`config.mk`:
```
export PLATFORM = asap7
export DESIGN_NAME = led_serial_receiver
export DESIGN_NICKNAME = d
export VERILOG_FILES = /design/src/rtl/led_serial_receiver.sv
export SDC_FILE = /design/constraint.sdc
export NUM_CORES = 1
export LEC_CHECK = 0
export ABC_AREA = 0
export CAP_MARGIN = 15
export CORE_ASPECT_RATIO = 0.6
export CORE_MARGIN = 3
export CORE_UTILIZATION = 60
export CORNER = WC
export DETAILED_ROUTE_END_ITERATION = 8
export DONT_BUFFER_PORTS = 1
export PLACE_DENSITY = 0.78
export SKIP_LAST_GASP = 1
export SYNTH_ARGS = -nofsm -noshare
export SYNTH_HDL_FRONTEND = slang
export SYNTH_SLANG_ARGS = --single-unit
```
`constraint.sdc`:
```
# times in ps, capacitances in fF
create_clock -name clk -period 613 [get_ports clk]
set_input_delay 91.95 -clock clk [delete_from_list [all_inputs] [get_ports clk]]
set_output_delay 91.95 -clock clk [all_outputs]
set_load 1 [all_outputs]
```
`src/rtl/led_serial_receiver.sv`:
```
// LED-driver serial link receiver: synchronised shift-in, latch commit and per-channel PWM.
// Optional daisy-chain output `sout` when LED_RX_SOUT_EN is defined.
module led_serial_receiver #(
  parameter int CHANNELS = 4,
  parameter int GS_BITS  = 8
) (
  input  logic                         clk,
  input  logic                         rst,
  input  logic                         serial,
  input  logic                         sclk,
  input  logic                         lat,
  input  logic                         gsclk,
  output logic [CHANNELS*GS_BITS-1:0]  gs_data,
  output logic [CHANNELS-1:0]          pwm,
  output logic                         frame_valid,
  output logic                         frame_err,
  output logic [1:0]                   rx_state
`ifdef LED_RX_SOUT_EN
  ,
  output logic                         sout
`endif
);

  localparam int FRAME = CHANNELS * GS_BITS;
  localparam int CW    = $clog2(FRAME + 2);

  localparam logic [CW-1:0]      CNT_ONE   = CW'(1);
  localparam logic [CW-1:0]      CNT_FRAME = CW'(FRAME);
  localparam logic [CW-1:0]      CNT_MAX   = CW'(FRAME + 1);
  localparam logic [GS_BITS-1:0] GS_ONE    = GS_BITS'(1);

  typedef enum logic [1:0] {
    IDLE    = 2'b00,
    SHIFT   = 2'b01,
    FULL    = 2'b10,
    OVERRUN = 2'b11
  } state_t;

  state_t             state;
  state_t             state_n;
  logic [FRAME-1:0]   shreg;
  logic [CW-1:0]      cnt;
  logic [CW-1:0]      cnt_inc;
  logic [GS_BITS-1:0] gs_cnt;

  logic [1:0] ser_q;
  logic [2:0] s1;
  logic [2:0] s2;
  logic [2:0] s3;

  logic serial_s;
  logic sclk_rise;
  logic lat_s;
  logic lat_rise;
  logic gs_rise;
  logic shift_en;
  logic latch_ok;
  logic latch_bad;

  // Serial is a level sampled on sclk rise, so it needs no edge stage.
  always_ff @(posedge clk or posedge rst) begin
    if (rst) begin
      ser_q <= '0;
      s1    <= '0;
      s2    <= '0;
      s3    <= '0;
    end else begin
      ser_q <= {ser_q[0], serial};
      s1    <= {gsclk, lat, sclk};
      s2    <= s1;
      s3    <= s2;
    end
  end

  assign serial_s  = ser_q[1];
  assign sclk_rise = s2[0] & ~s3[0];
  assign lat_s     = s2[1];
  assign lat_rise  = s2[1] & ~s3[1];
  assign gs_rise   = s2[2] & ~s3[2];
  assign shift_en  = sclk_rise & ~lat_s;
  assign cnt_inc   = cnt + CNT_ONE;

  always_ff @(posedge clk or posedge rst) begin
    if (rst) state <= IDLE;
    else     state <= state_n;
  end

  always_comb begin
    state_n = state;
    if (lat_rise) begin
      state_n = IDLE;
    end else if (shift_en) begin
      unique case (state)
        IDLE:    state_n = (cnt_inc == CNT_FRAME) ? FULL : SHIFT;
        SHIFT:   state_n = (cnt_inc == CNT_FRAME) ? FULL : SHIFT;
        FULL:    state_n = OVERRUN;
        OVERRUN: state_n = OVERRUN;
        default: state_n = IDLE;
      endcase
    end
  end

  always_comb begin
    latch_ok  = 1'b0;
    latch_bad = 1'b0;
    rx_state  = state;
    unique case (1'b1)
      (lat_rise && state == FULL): latch_ok  = 1'b1;
      (lat_rise && state != FULL): latch_bad = 1'b1;
      default: ;
    endcase
  end

  always_ff @(posedge clk or posedge rst) begin
    if (rst) begin
      shreg <= '0;
      cnt   <= '0;
    end else begin
      if (shift_en)
        shreg <= {shreg[FRAME-2:0], serial_s};
      if (lat_rise)
        cnt <= '0;
      else if (shift_en && cnt != CNT_MAX)
        cnt <= cnt_inc;
    end
  end

  always_ff @(posedge clk or posedge rst) begin
    if (rst) begin
      gs_data     <= '0;
      frame_valid <= 1'b0;
      frame_err   <= 1'b0;
    end else begin
      frame_valid <= latch_ok;
      if (latch_ok) begin
        gs_data   <= shreg;
        frame_err <= 1'b0;
      end else if (latch_bad) begin
        frame_err <= 1'b1;
      end
    end
  end

  always_ff @(posedge clk or posedge rst) begin
    if (rst) begin
      gs_cnt <= '0;
      pwm    <= '0;
    end else begin
      if (gs_rise)
        gs_cnt <= gs_cnt + GS_ONE;
      for (int i = 0; i < CHANNELS; i++)
        pwm[i] <= gs_data[i*GS_BITS +: GS_BITS] > gs_cnt;
    end
  end

`ifdef LED_RX_SOUT_EN
  assign sout = shreg[FRAME-1];
`endif

endmodule

```
=== Word level (Yosys, flattened, before mapping) ===
Index checks and enable logic that the tools add are counted.

* Bits in registers: 97
* Input bits: 6
* Word-level logic and storage cells: 51

* $add $sub $neg: 2
* $lt $le $gt $ge: 4
* Eq/ne operators: 6
* Muxes and demuxes: 10
* Bitwise gates (word level): 8
* Reduce and logical (&&, ||, !) cells: 9

{| class="wikitable"
|+ Operators by type and width
! cell !! number
|-
| greater-than comparator 8 bit || 4
|-
| two-way mux 6 bit || 2
|-
| adder 8 x 1 -> 8 bit, second input constant || 1
|-
| adder 6 x 1 -> 6 bit, second input constant || 1
|-
| == test 6 bit, second input constant || 1
|-
| two-way mux 2 bit || 3
|-
| inequality test 6 bit, second input constant || 1
|-
| nonzero test 2 bit || 3
|-
| AND 1 bit || 4
|-
| == test 2 bit, second input constant || 2
|-
| two-way mux 1 bit || 4
|-
| NOT 1 bit || 4
|-
| case mux 2 bit (2 select lines) || 1
|-
| OR reduction 2 bit || 2
|-
| logical AND 1 bit || 3
|-
| == test 2 x 1 -> 1 bit, second input constant || 1
|-
| logical NOT 2 bit || 1
|-
| inequality test 2 bit, second input constant || 1
|}

=== Longest topological paths before layout ===
Gate-level depths: netlist (run 1).

* Word-level depth: 6
* Gate-level depth with buffers: 7
* Mapped depth without buffers: 5

=== Worst setup path after synthesis (run 1) ===
Ideal clock, no wire load.

* Path kind: reg-to-reg
* From: reg gs_cnt[1]
* To: reg gs_cnt[7]
* Library setup time: 38.3 ps
* Arrival: 341.7 ps
* Setup slack: 233.1 ps
* Stages on the path, launching flop included: 6
* Period minus slack after synthesis: 379.9 ps
* Cells stage by stage: DFFASRHQNx1 > BUFx3 > OR5x1 > OR4x1 > NOR2x1 > XNOR2x1

* Longest elaborated chain between the ends: 1

{| class="wikitable"
|+ Ends and longest elaborated chain
! what !! RTL line !! source
|-
| start: declaration || 44 || <nowiki>logic [GS_BITS-1:0] gs_cnt;</nowiki>
|-
| start signal: assignment || 150 || <nowiki>gs_cnt <= gs_cnt + GS_ONE;</nowiki>
|-
| adder 8 x 1 -> 8 bit || 150 ||
|}

Every way passes these cells.
A chain may end at the register's enable or synchronous reset.

=== Worst setup path after layout (run 1) ===
* From: reg s2[1]
* To: reg gs_data[16]

* Longest elaborated chain between the ends: 3

{| class="wikitable"
|+ Ends and longest elaborated chain
! what !! RTL line !! source
|-
| start: declaration || 48 || <nowiki>logic [2:0] s2;</nowiki>
|-
| start signal: assignment || 65 || <nowiki>s2 <= '0;</nowiki>
|-
| start signal: assignment || 70 || <nowiki>s2 <= s1;</nowiki>
|-
| AND 1 bit || 78 || <nowiki>assign lat_rise = s2[1] & ~s3[1];</nowiki>
|-
| logical AND 1 bit || 108 || <nowiki>(lat_rise && state == FULL): latch_ok = 1'b1;</nowiki>
|-
| two-way mux 1 bit || 107 || <nowiki>unique case (1'b1)</nowiki>
|-
| end signal: assignment || 136 || <nowiki>gs_data <= shreg;</nowiki>
|-
| end: declaration || 13 || <nowiki>output logic [CHANNELS*GS_BITS-1:0] gs_data,</nowiki>
|}

Every way passes these cells.

==> run_summary.xml, run 1 <==
<?xml version="1.0" encoding="UTF-8"?>
<metrics>
  <group name="outcome">
    <metric name="outcome" unit="">finished, final reports clean</metric>
  </group>
  <group name="timing">
    <metric name="tightest_slew" unit="ps">282</metric>
    <metric name="final_hold_viol_count" unit="">0</metric>
    <metric name="finalSetupTns" unit="ps">0</metric>
    <metric name="clock-skew-final" unit="ps">8.06</metric>
    <metric name="final_max_slew_viol_count" unit="">0</metric>
    <metric name="setup_viol_count_final" unit="">0</metric>
    <metric name="setup_repair_after_global_routing_missed_its_margin" unit="">false</metric>
    <metric name="final_period_minus_worst_setup_slack" unit="ps">425</metric>
    <metric name="post-route-period-util" unit="%">69.3</metric>
    <metric name="slew-limit-headroom" unit="%">11.9</metric>
    <metric name="timing.fmax" unit="GHz">2.35</metric>
  </group>
  <group name="yosys">
    <metric name="async_flop_share" unit="%">100</metric>
    <metric name="ys_seq_elements" unit="">97</metric>
    <metric name="synthSimpleGateAreaFrac" unit="%">13.8</metric>
    <metric name="ys_seq_area_share" unit="%">52.5</metric>
    <metric name="syn_avg_cell_area" unit="µm²">0.160</metric>
    <metric name="ys.warnings.count" unit="">1</metric>
    <metric name="synthXorXnorAreaFrac" unit="%">8.73</metric>
    <metric name="synthesized_area_fraction_occupied_by_ao_oa_aoi_and_oai_cells" unit="%">17.8</metric>
    <metric name="synth_flop_cell" unit="">DFFASRHQNx1_ASAP7_75t_R</metric>
    <metric name="synth_largest_area_cell" unit="">DFFASRHQNx1_ASAP7_75t_R</metric>
    <metric name="post_synth_main_area_contributors" unit="">DFFASRHQNx1_ASAP7_75t_R, OA21x2_ASAP7_75t_R, AOI21x1_ASAP7_75t_R</metric>
    <metric name="post_synth_instance_area" unit="µm²">70.0</metric>
    <metric name="synth_comb_area_leader" unit="">compound AO/OA/AOI/OAI gates</metric>
    <metric name="post_synth_fa_ha_maj_area_fraction" unit="%">0.750</metric>
    <metric name="postSynthCellCount" unit="">438</metric>
    <metric name="netlist-cell-type-count" unit="">31</metric>
    <metric name="synth_top_area_share" unit="%">52.5</metric>
  </group>
  <group name="detailed_routing">
    <metric name="wl_m2" unit="µm">471</metric>
    <metric name="drtIter0Drc" unit="">85</metric>
    <metric name="wirelength" unit="µm">1300</metric>
    <metric name="drt_pre_antenna_iters" unit="">4</metric>
    <metric name="detailroute.wirelength.m4" unit="µm">201</metric>
    <metric name="drcViolationCount" unit="">0</metric>
    <metric name="m3_length" unit="µm">596</metric>
    <metric name="drt-wirelength-per-cell" unit="µm">2.17</metric>
    <metric name="vias" unit="">4260</metric>
    <metric name="route.detailed.vias_per_inst" unit="">7.12</metric>
    <metric name="final_antenna_net_count" unit="">0</metric>
  </group>
  <group name="clock_tree">
    <metric name="postCtsSetupBuffers" unit="">0</metric>
    <metric name="post_cts.resized_instances" unit="">0</metric>
    <metric name="worst_skew_pair.late_latency" unit="ps">97</metric>
    <metric name="cts.sinks" unit="">97</metric>
    <metric name="ctsLongestPathBuffers" unit="">2</metric>
    <metric name="cts_inserted_buffers" unit="">9</metric>
    <metric name="ctsRootBufferMaster" unit="">BUFx4_ASAP7_75t_R</metric>
    <metric name="cts_tree" unit="">done</metric>
    <metric name="htree_levels" unit="">3</metric>
    <metric name="clk_transition_reported_paths" unit="ps">40</metric>
  </group>
  <group name="setup_path">
    <metric name="worst_ep_required_time" unit="ps">679</metric>
    <metric name="timing.reg2reg.worst_path_depth" unit="">5</metric>
    <metric name="critPathSlowestCell" unit="">DFFASRHQNx1_ASAP7_75t_R</metric>
    <metric name="cp-endpoint" unit="">gs_data[16]</metric>
    <metric name="crit_type" unit="">flip-flop to flip-flop</metric>
    <metric name="setup.worst_path.start" unit="">s2[1]</metric>
    <metric name="worst-r2r-setup-slack" unit="ps">188</metric>
    <metric name="cp_arrival" unit="ps">491</metric>
    <metric name="critical_path.cell_chain" unit="">INVx2, AND2x2, AND3x1, BUFx5, OA21x2</metric>
    <metric name="r2r-end" unit="">gs_data[16]</metric>
    <metric name="worst_path_largest_cell_delay" unit="ps">105</metric>
    <metric name="critical_path_peak_fanout" unit="">66</metric>
    <metric name="setup.worst_path.end_class" unit="">flip-flop</metric>
    <metric name="worstReg2RegStart" unit="">s2[1]</metric>
    <metric name="timing.critical_path.from_type" unit="">flip-flop</metric>
  </group>
  <group name="global_routing">
    <metric name="global_route.usage.total" unit="%">5.52</metric>
    <metric name="number_of_global_route_vias_before_repair" unit="">3700</metric>
    <metric name="grt_first_pass_wirelength" unit="µm">2030</metric>
    <metric name="grt_start_max_net_pins" unit="">72</metric>
    <metric name="grt_overflow_total" unit="">0</metric>
  </group>
  <group name="min_path">
    <metric name="worst_hold_path_type" unit="">input port to async pin</metric>
  </group>
  <group name="die">
    <metric name="die-height" unit="µm">14.4</metric>
    <metric name="die_w" unit="µm">19.9</metric>
    <metric name="core_region_area" unit="µm²">112</metric>
    <metric name="number_of_placement_rows" unit="">30</metric>
    <metric name="die_area" unit="µm²">287</metric>
    <metric name="initial_utilization" unit="%">62.3</metric>
    <metric name="pin_count" unit="">46</metric>
  </group>
  <group name="pwr">
    <metric name="worst_ir_drop_vdd" unit="mV">1.48</metric>
    <metric name="p_per_area" unit="nW/µm²">4270</metric>
    <metric name="leakagePower" unit="µW">0.745</metric>
  </group>
  <group name="final_layout">
    <metric name="post_layout_utilization_of_the_core" unit="%">68.3</metric>
    <metric name="synthesis_to_finish_area_growth" unit="%">9.62</metric>
    <metric name="layout-drive-gt1-share" unit="%">30.3</metric>
    <metric name="finish.net_count" unit="">541</metric>
    <metric name="diodes" unit="">0</metric>
  </group>
  <group name="placed_design">
    <metric name="gp_congestion" unit="">0.571</metric>
    <metric name="io_buffers" unit="">0</metric>
    <metric name="hpwl" unit="µm">976</metric>
  </group>
  <group name="job">
    <metric name="timing.max_cap.violations" unit="">0</metric>
  </group>
</metrics>
-- cell families after synthesis --
logic type,Yosys count
xor+xnor,38
simple gates,108
flops,97
other cells,1
compound gates,108
buf+inv,82
fa+ha+maj,4
-- report_power, final --
group	total [µW]	internal (µW)	leakage, µW	switching [µW]
Clock	78.0	32.8	0.0258	45.2
Combinational	83.4	45.5	0.500	37.4
Sequential	166	137	0.220	29.3
Total	328	215	0.745	112
-- Yosys cell counts, types with 5 or more instances --
| master | number |
|---|---|
| OR4x1_ASAP7_75t_R | 6 |
| AOI21x1_ASAP7_75t_R | 34 |
| XNOR2x2_ASAP7_75t_R | 22 |
| INVx1_ASAP7_75t_R | 58 |
| OA21x2_ASAP7_75t_R | 40 |
| OA211x2_ASAP7_75t_R | 7 |
| AND2x2_ASAP7_75t_R | 43 |
| NOR2x1_ASAP7_75t_R | 5 |
| BUFx2_ASAP7_75t_R | 17 |
| BUFx3_ASAP7_75t_R | 5 |
| DFFASRHQNx1_ASAP7_75t_R | 97 |
| AO21x1_ASAP7_75t_R | 6 |
| XOR2x2_ASAP7_75t_R | 15 |
| NAND2x1_ASAP7_75t_R | 37 |
| AND3x1_ASAP7_75t_R | 7 |
-- worst min path at each step --
stage	from	endpoint	slack, ps	cells after the start
finish	rst	s1[1]	0.5	1
floorplan	s1[0]	s2[0]	67	1
global placement	s1[1]	s2[1]	68	1
CTS	serial	ser_q[0]	14	2
global route	serial	ser_q[0]	10	2
detailed placement	s1[1]	s2[1]	68	1
-- area by class of cell --
type	count	area, µm²
Inverter	59	2.64
Tie cell	97	4.24
Sequential cell	97	36.8
Fill cell	585	35.7
Tap cell	60	1.75
Clock inverter	2	0.160
Multi-Input combinational cell	258	28.8
Timing Repair Buffer	13	1.04
Clock buffer	12	1.37
-- worst max-delay path: cells and delay by family, from the launching register on --
kind / cells / cell delay (ps)
simple gates: 2 / 74
buf+inv: 2 / 125
compound gates: 1 / 65
flops: 1 / 105
-- layout by cell type (no fill, tap or decap), types with 3 or more instances in the layout --
master,n
NAND2x1_ASAP7_75t_R,37
BUFx3_ASAP7_75t_R,3
XNOR2x2_ASAP7_75t_R,22
MAJx2_ASAP7_75t_R,4
BUFx2_ASAP7_75t_R,10
INVx1_ASAP7_75t_R,57
BUFx4_ASAP7_75t_R,9
AND2x2_ASAP7_75t_R,43
AOI21x1_ASAP7_75t_R,34
TIEHIx1_ASAP7_75t_R,97
AND4x1_ASAP7_75t_R,3
AO22x1_ASAP7_75t_R,4
OA211x2_ASAP7_75t_R,7
AO221x1_ASAP7_75t_R,4
AOI22x1_ASAP7_75t_R,4
OR3x1_ASAP7_75t_R,4
OR4x1_ASAP7_75t_R,6
NOR2x1_ASAP7_75t_R,5
AOI221x1_ASAP7_75t_R,3
AND3x1_ASAP7_75t_R,7
OA21x2_ASAP7_75t_R,40
XOR2x2_ASAP7_75t_R,15
AO21x1_ASAP7_75t_R,6
OA22x2_ASAP7_75t_R,3
DFFASRHQNx1_ASAP7_75t_R,97
-- metrics by stage --
step | cell area, µm² | worst slack [ps] | hold WS (ps) | total power (µW) | instances
after detailed placement | 74.6 | 202 | 67.9 | 252 | 576
after CTS | 76.7 | 198 | 13.6 | 328 | 598
final | 76.7 | 188 | 0.476 | 328 | 598
after global placement | 74.6 | 209 | 67.9 | 250 | 576
after floorplan | 74.2 | 67.2 | 67.2 | 243 | 534
after global routing | 76.7 | 188 | 10.0 | 338 | 598
-- flip-flops by register name, indices dropped and copies added (netlist names) --
name,count
frame_valid,1
frame_err,1
gs_cnt,8
cnt,6
pwm,4
gs_data,32
ser_q,2
shreg,32
s3,3
s2,3
s1,3
rx_state,2
-- timing repair --
item,CTS,global route
setup endpoints to repair,0,0
endpoints found under the hold margin,4,0
hold buffers,8,0
-- metal layers --
layer | global-route usage (%) | part of all wire (%)
M4 | 3.05 | 15
M2 | 12.9 | 36
M3 | 9.98 | 46
M5 | 1.15 | 2.1
M7 | 0 | 0
M6 | 0 | 0
Power figures use the tool's default switching activity.
==> run 2: changes to the inputs <==
--- a/config.mk
+++ b/config.mk
@@ -9,7 +9,7 @@
 export CAP_MARGIN = 15
 export CORE_ASPECT_RATIO = 0.6
 export CORE_MARGIN = 3
-export CORE_UTILIZATION = 60
+export CORE_UTILIZATION = 57
 export CORNER = WC
 export DETAILED_ROUTE_END_ITERATION = 8
 export DONT_BUFFER_PORTS = 1
==> constraint.sdc (replaced) <==
# times in ps, capacitances in fF
create_clock -name clk -period 390 [get_ports clk]
set_input_delay 58.5 -clock clk [delete_from_list [all_inputs] [get_ports clk]]
set_output_delay 58.5 -clock clk [all_outputs]
set_load 1 [all_outputs]
==> run 2 against run 1 <==
  * Die area rose by 3.4%
  * Global-route usage barely moved
  * Clock power rose by 71%
  * Cell count rose by 4.5%
  * Sequential power rose by 48%
  * Total power rose by 64%
  * First-iteration DRC count rose by 68%
  * Non-clock buffer count rose by 25
  * Largest cell class unchanged
==> run_summary.xml, run 2 (synthesis gave the netlist of run 1 again) <==
<?xml version="1.0" encoding="UTF-8"?>
<metrics>
  <group name="clock_tree">
    <metric name="postCtsSetupBuffers" unit="">0</metric>
    <metric name="ctsLongestPathBuffers" unit="">2</metric>
    <metric name="cts.sinks" unit="">97</metric>
    <metric name="holdBufCountCts" unit="">15</metric>
    <metric name="clk_transition_reported_paths" unit="ps">42</metric>
    <metric name="cts_inserted_buffers" unit="">9</metric>
    <metric name="cts_tree" unit="">done</metric>
    <metric name="ctsRootBufferMaster" unit="">BUFx4_ASAP7_75t_R</metric>
    <metric name="worst_skew_pair.late_latency" unit="ps">97</metric>
    <metric name="htree_levels" unit="">3</metric>
  </group>
  <group name="timing">
    <metric name="timing.fmax" unit="GHz">2.68</metric>
    <metric name="tightest_slew" unit="ps">170</metric>
    <metric name="final_max_slew_viol_count" unit="">0</metric>
    <metric name="slew-limit-headroom" unit="%">47.0</metric>
    <metric name="final_period_minus_worst_setup_slack" unit="ps">373</metric>
    <metric name="final_hold_viol_count" unit="">0</metric>
    <metric name="post-route-period-util" unit="%">95.8</metric>
    <metric name="finalSetupTns" unit="ps">0</metric>
    <metric name="clock-skew-final" unit="ps">7.10</metric>
    <metric name="setup_viol_count_final" unit="">0</metric>
    <metric name="setup_repair_after_global_routing_missed_its_margin" unit="">false</metric>
  </group>
  <group name="final_layout">
    <metric name="largest_registers" unit="">gs_data: 32 flops, shreg: 32 flops, gs_cnt: 8 flops</metric>
    <metric name="synthesis_to_finish_area_growth" unit="%">13.3</metric>
    <metric name="layout.cells.non_filler" unit="">625</metric>
    <metric name="layout-drive-gt1-share" unit="%">33.6</metric>
    <metric name="finish.net_count" unit="">566</metric>
    <metric name="leading_cell_types_in_the_layout_fill_and_taps_excluded" unit="">DFFASRHQNx1_ASAP7_75t_R, TIEHIx1_ASAP7_75t_R, INVx1_ASAP7_75t_R</metric>
    <metric name="post_layout_utilization_of_the_core" unit="%">68.7</metric>
    <metric name="nFillCells" unit="">563</metric>
    <metric name="diodes" unit="">0</metric>
  </group>
  <group name="outcome">
    <metric name="outcome" unit="">finished, final reports clean</metric>
  </group>
  <group name="pwr">
    <metric name="leakagePower" unit="µW">0.799</metric>
    <metric name="p_total" unit="µW">536</metric>
    <metric name="worst_ir_drop_vdd" unit="mV">3.37</metric>
    <metric name="p_per_area" unit="nW/µm²">6750</metric>
  </group>
  <group name="die">
    <metric name="number_of_placement_rows" unit="">30</metric>
    <metric name="pin_count" unit="">46</metric>
    <metric name="die-height" unit="µm">14.6</metric>
    <metric name="die_w" unit="µm">20.3</metric>
    <metric name="core_region_area" unit="µm²">115</metric>
    <metric name="initial_utilization" unit="%">60.6</metric>
    <metric name="die_area" unit="µm²">296</metric>
  </group>
  <group name="setup_path">
    <metric name="crit_type" unit="">flip-flop to flip-flop</metric>
    <metric name="worst_ep_required_time" unit="ps">458</metric>
    <metric name="cp_arrival" unit="ps">441</metric>
    <metric name="timing.critical_path.from_type" unit="">flip-flop</metric>
    <metric name="critical_path_peak_fanout" unit="">5</metric>
    <metric name="setup.worst_path.end_class" unit="">flip-flop</metric>
  </group>
  <group name="global_routing">
    <metric name="number_of_global_route_vias_before_repair" unit="">3819</metric>
    <metric name="grt_first_pass_wirelength" unit="µm">2090</metric>
    <metric name="global_route.usage.total" unit="%">5.53</metric>
    <metric name="grt_overflow_total" unit="">0</metric>
    <metric name="grt_start_max_net_pins" unit="">45</metric>
  </group>
  <group name="min_path">
    <metric name="worst_hold_path_type" unit="">input port to flip-flop</metric>
  </group>
  <group name="detailed_routing">
    <metric name="drtIter0Drc" unit="">143</metric>
    <metric name="drt-wirelength-per-cell" unit="µm">2.14</metric>
    <metric name="wirelength" unit="µm">1340</metric>
    <metric name="drt_pre_antenna_iters" unit="">4</metric>
    <metric name="final_antenna_net_count" unit="">0</metric>
    <metric name="drcViolationCount" unit="">0</metric>
    <metric name="vias" unit="">4295</metric>
    <metric name="route.detailed.vias_per_inst" unit="">6.87</metric>
  </group>
  <group name="placed_design">
    <metric name="hpwl" unit="µm">1020</metric>
    <metric name="gp_congestion" unit="">0.581</metric>
    <metric name="io_buffers" unit="">0</metric>
    <metric name="placed_cells" unit="">594</metric>
  </group>
  <group name="job">
    <metric name="timing.max_cap.violations" unit="">0</metric>
  </group>
</metrics>
[run 2: cell types whose count changed in the layout (fill, tap and decap cells not counted), sizes merged]
cell,previous run,this run
BUF,25,50
INV,61,63
[run 2: path summary, 6_finish.rpt]
path,cells past startpoint,to,start,slack (ps)
min,3,s1[1],lat,9
max,6,cnt[5],s2[1],17
max reg2reg,6,cnt[5],s2[1],17
max in group asynchronous,4,gs_data[0],rst,306
min in group asynchronous,4,pwm[3],rst,27
min reg2reg,1,s2[0],s1[0],67
[run 2: final cells by class]
class	count	area, µm²	share of cell area [%]
flip-flops and latches	97	36.8	46.4
tie cells	97	4.24	5.35
clock buffers	12	1.37	1.73
repair buffers	38	3.32	4.19
well taps	60	1.75	2.21
clock inverters	4	0.423	0.533
inverters	59	2.64	3.33
multi-input cells	258	28.8	36.3
[run 2: report_power, final]
part | internal (µW) | switching, µW | total (µW)
clock | 55.3 | 77.6 | 133
sequential | 214 | 30.4 | 245
combinational | 78.9 | 78.1 | 158
[run 2: worst max-delay path, cell delays in order, from the launching register on]
cell and delay (ps):
DFFASRHQNx1_ASAP7_75t_R 99, INVx2_ASAP7_75t_R 23, OR3x1_ASAP7_75t_R 58, BUFx2_ASAP7_75t_R 44, OR3x1_ASAP7_75t_R 48, XNOR2x2_ASAP7_75t_R 44, AND2x2_ASAP7_75t_R 28
[run 2: per-stage QoR]
stage	hold slack [ps]	area (µm²)	worst slack, ps
floorplan	39.6	74.2	10.1
global placement	39.8	76.3	30.7
detailed placement	39.8	76.3	25.1
CTS	5.12	79.3	16.3
global route	0.444	79.3	7.84
finish	8.81	79.3	16.5
[run 2: metal layers]
| metal | GRT usage, % | vias to the layer above | wire length (µm) |
|---|---|---|---|
| M2 | 12.3 | 2388 | 472 |
| M6 | 0 | 0 | 0 |
| M5 | 1.21 | 0 | 38 |
| M1 | - | 1563 | - |
| M4 | 2.91 | 43 | 196 |
| M3 | 10.6 | 301 | 628 |
| M7 | 0 | - | 0 |
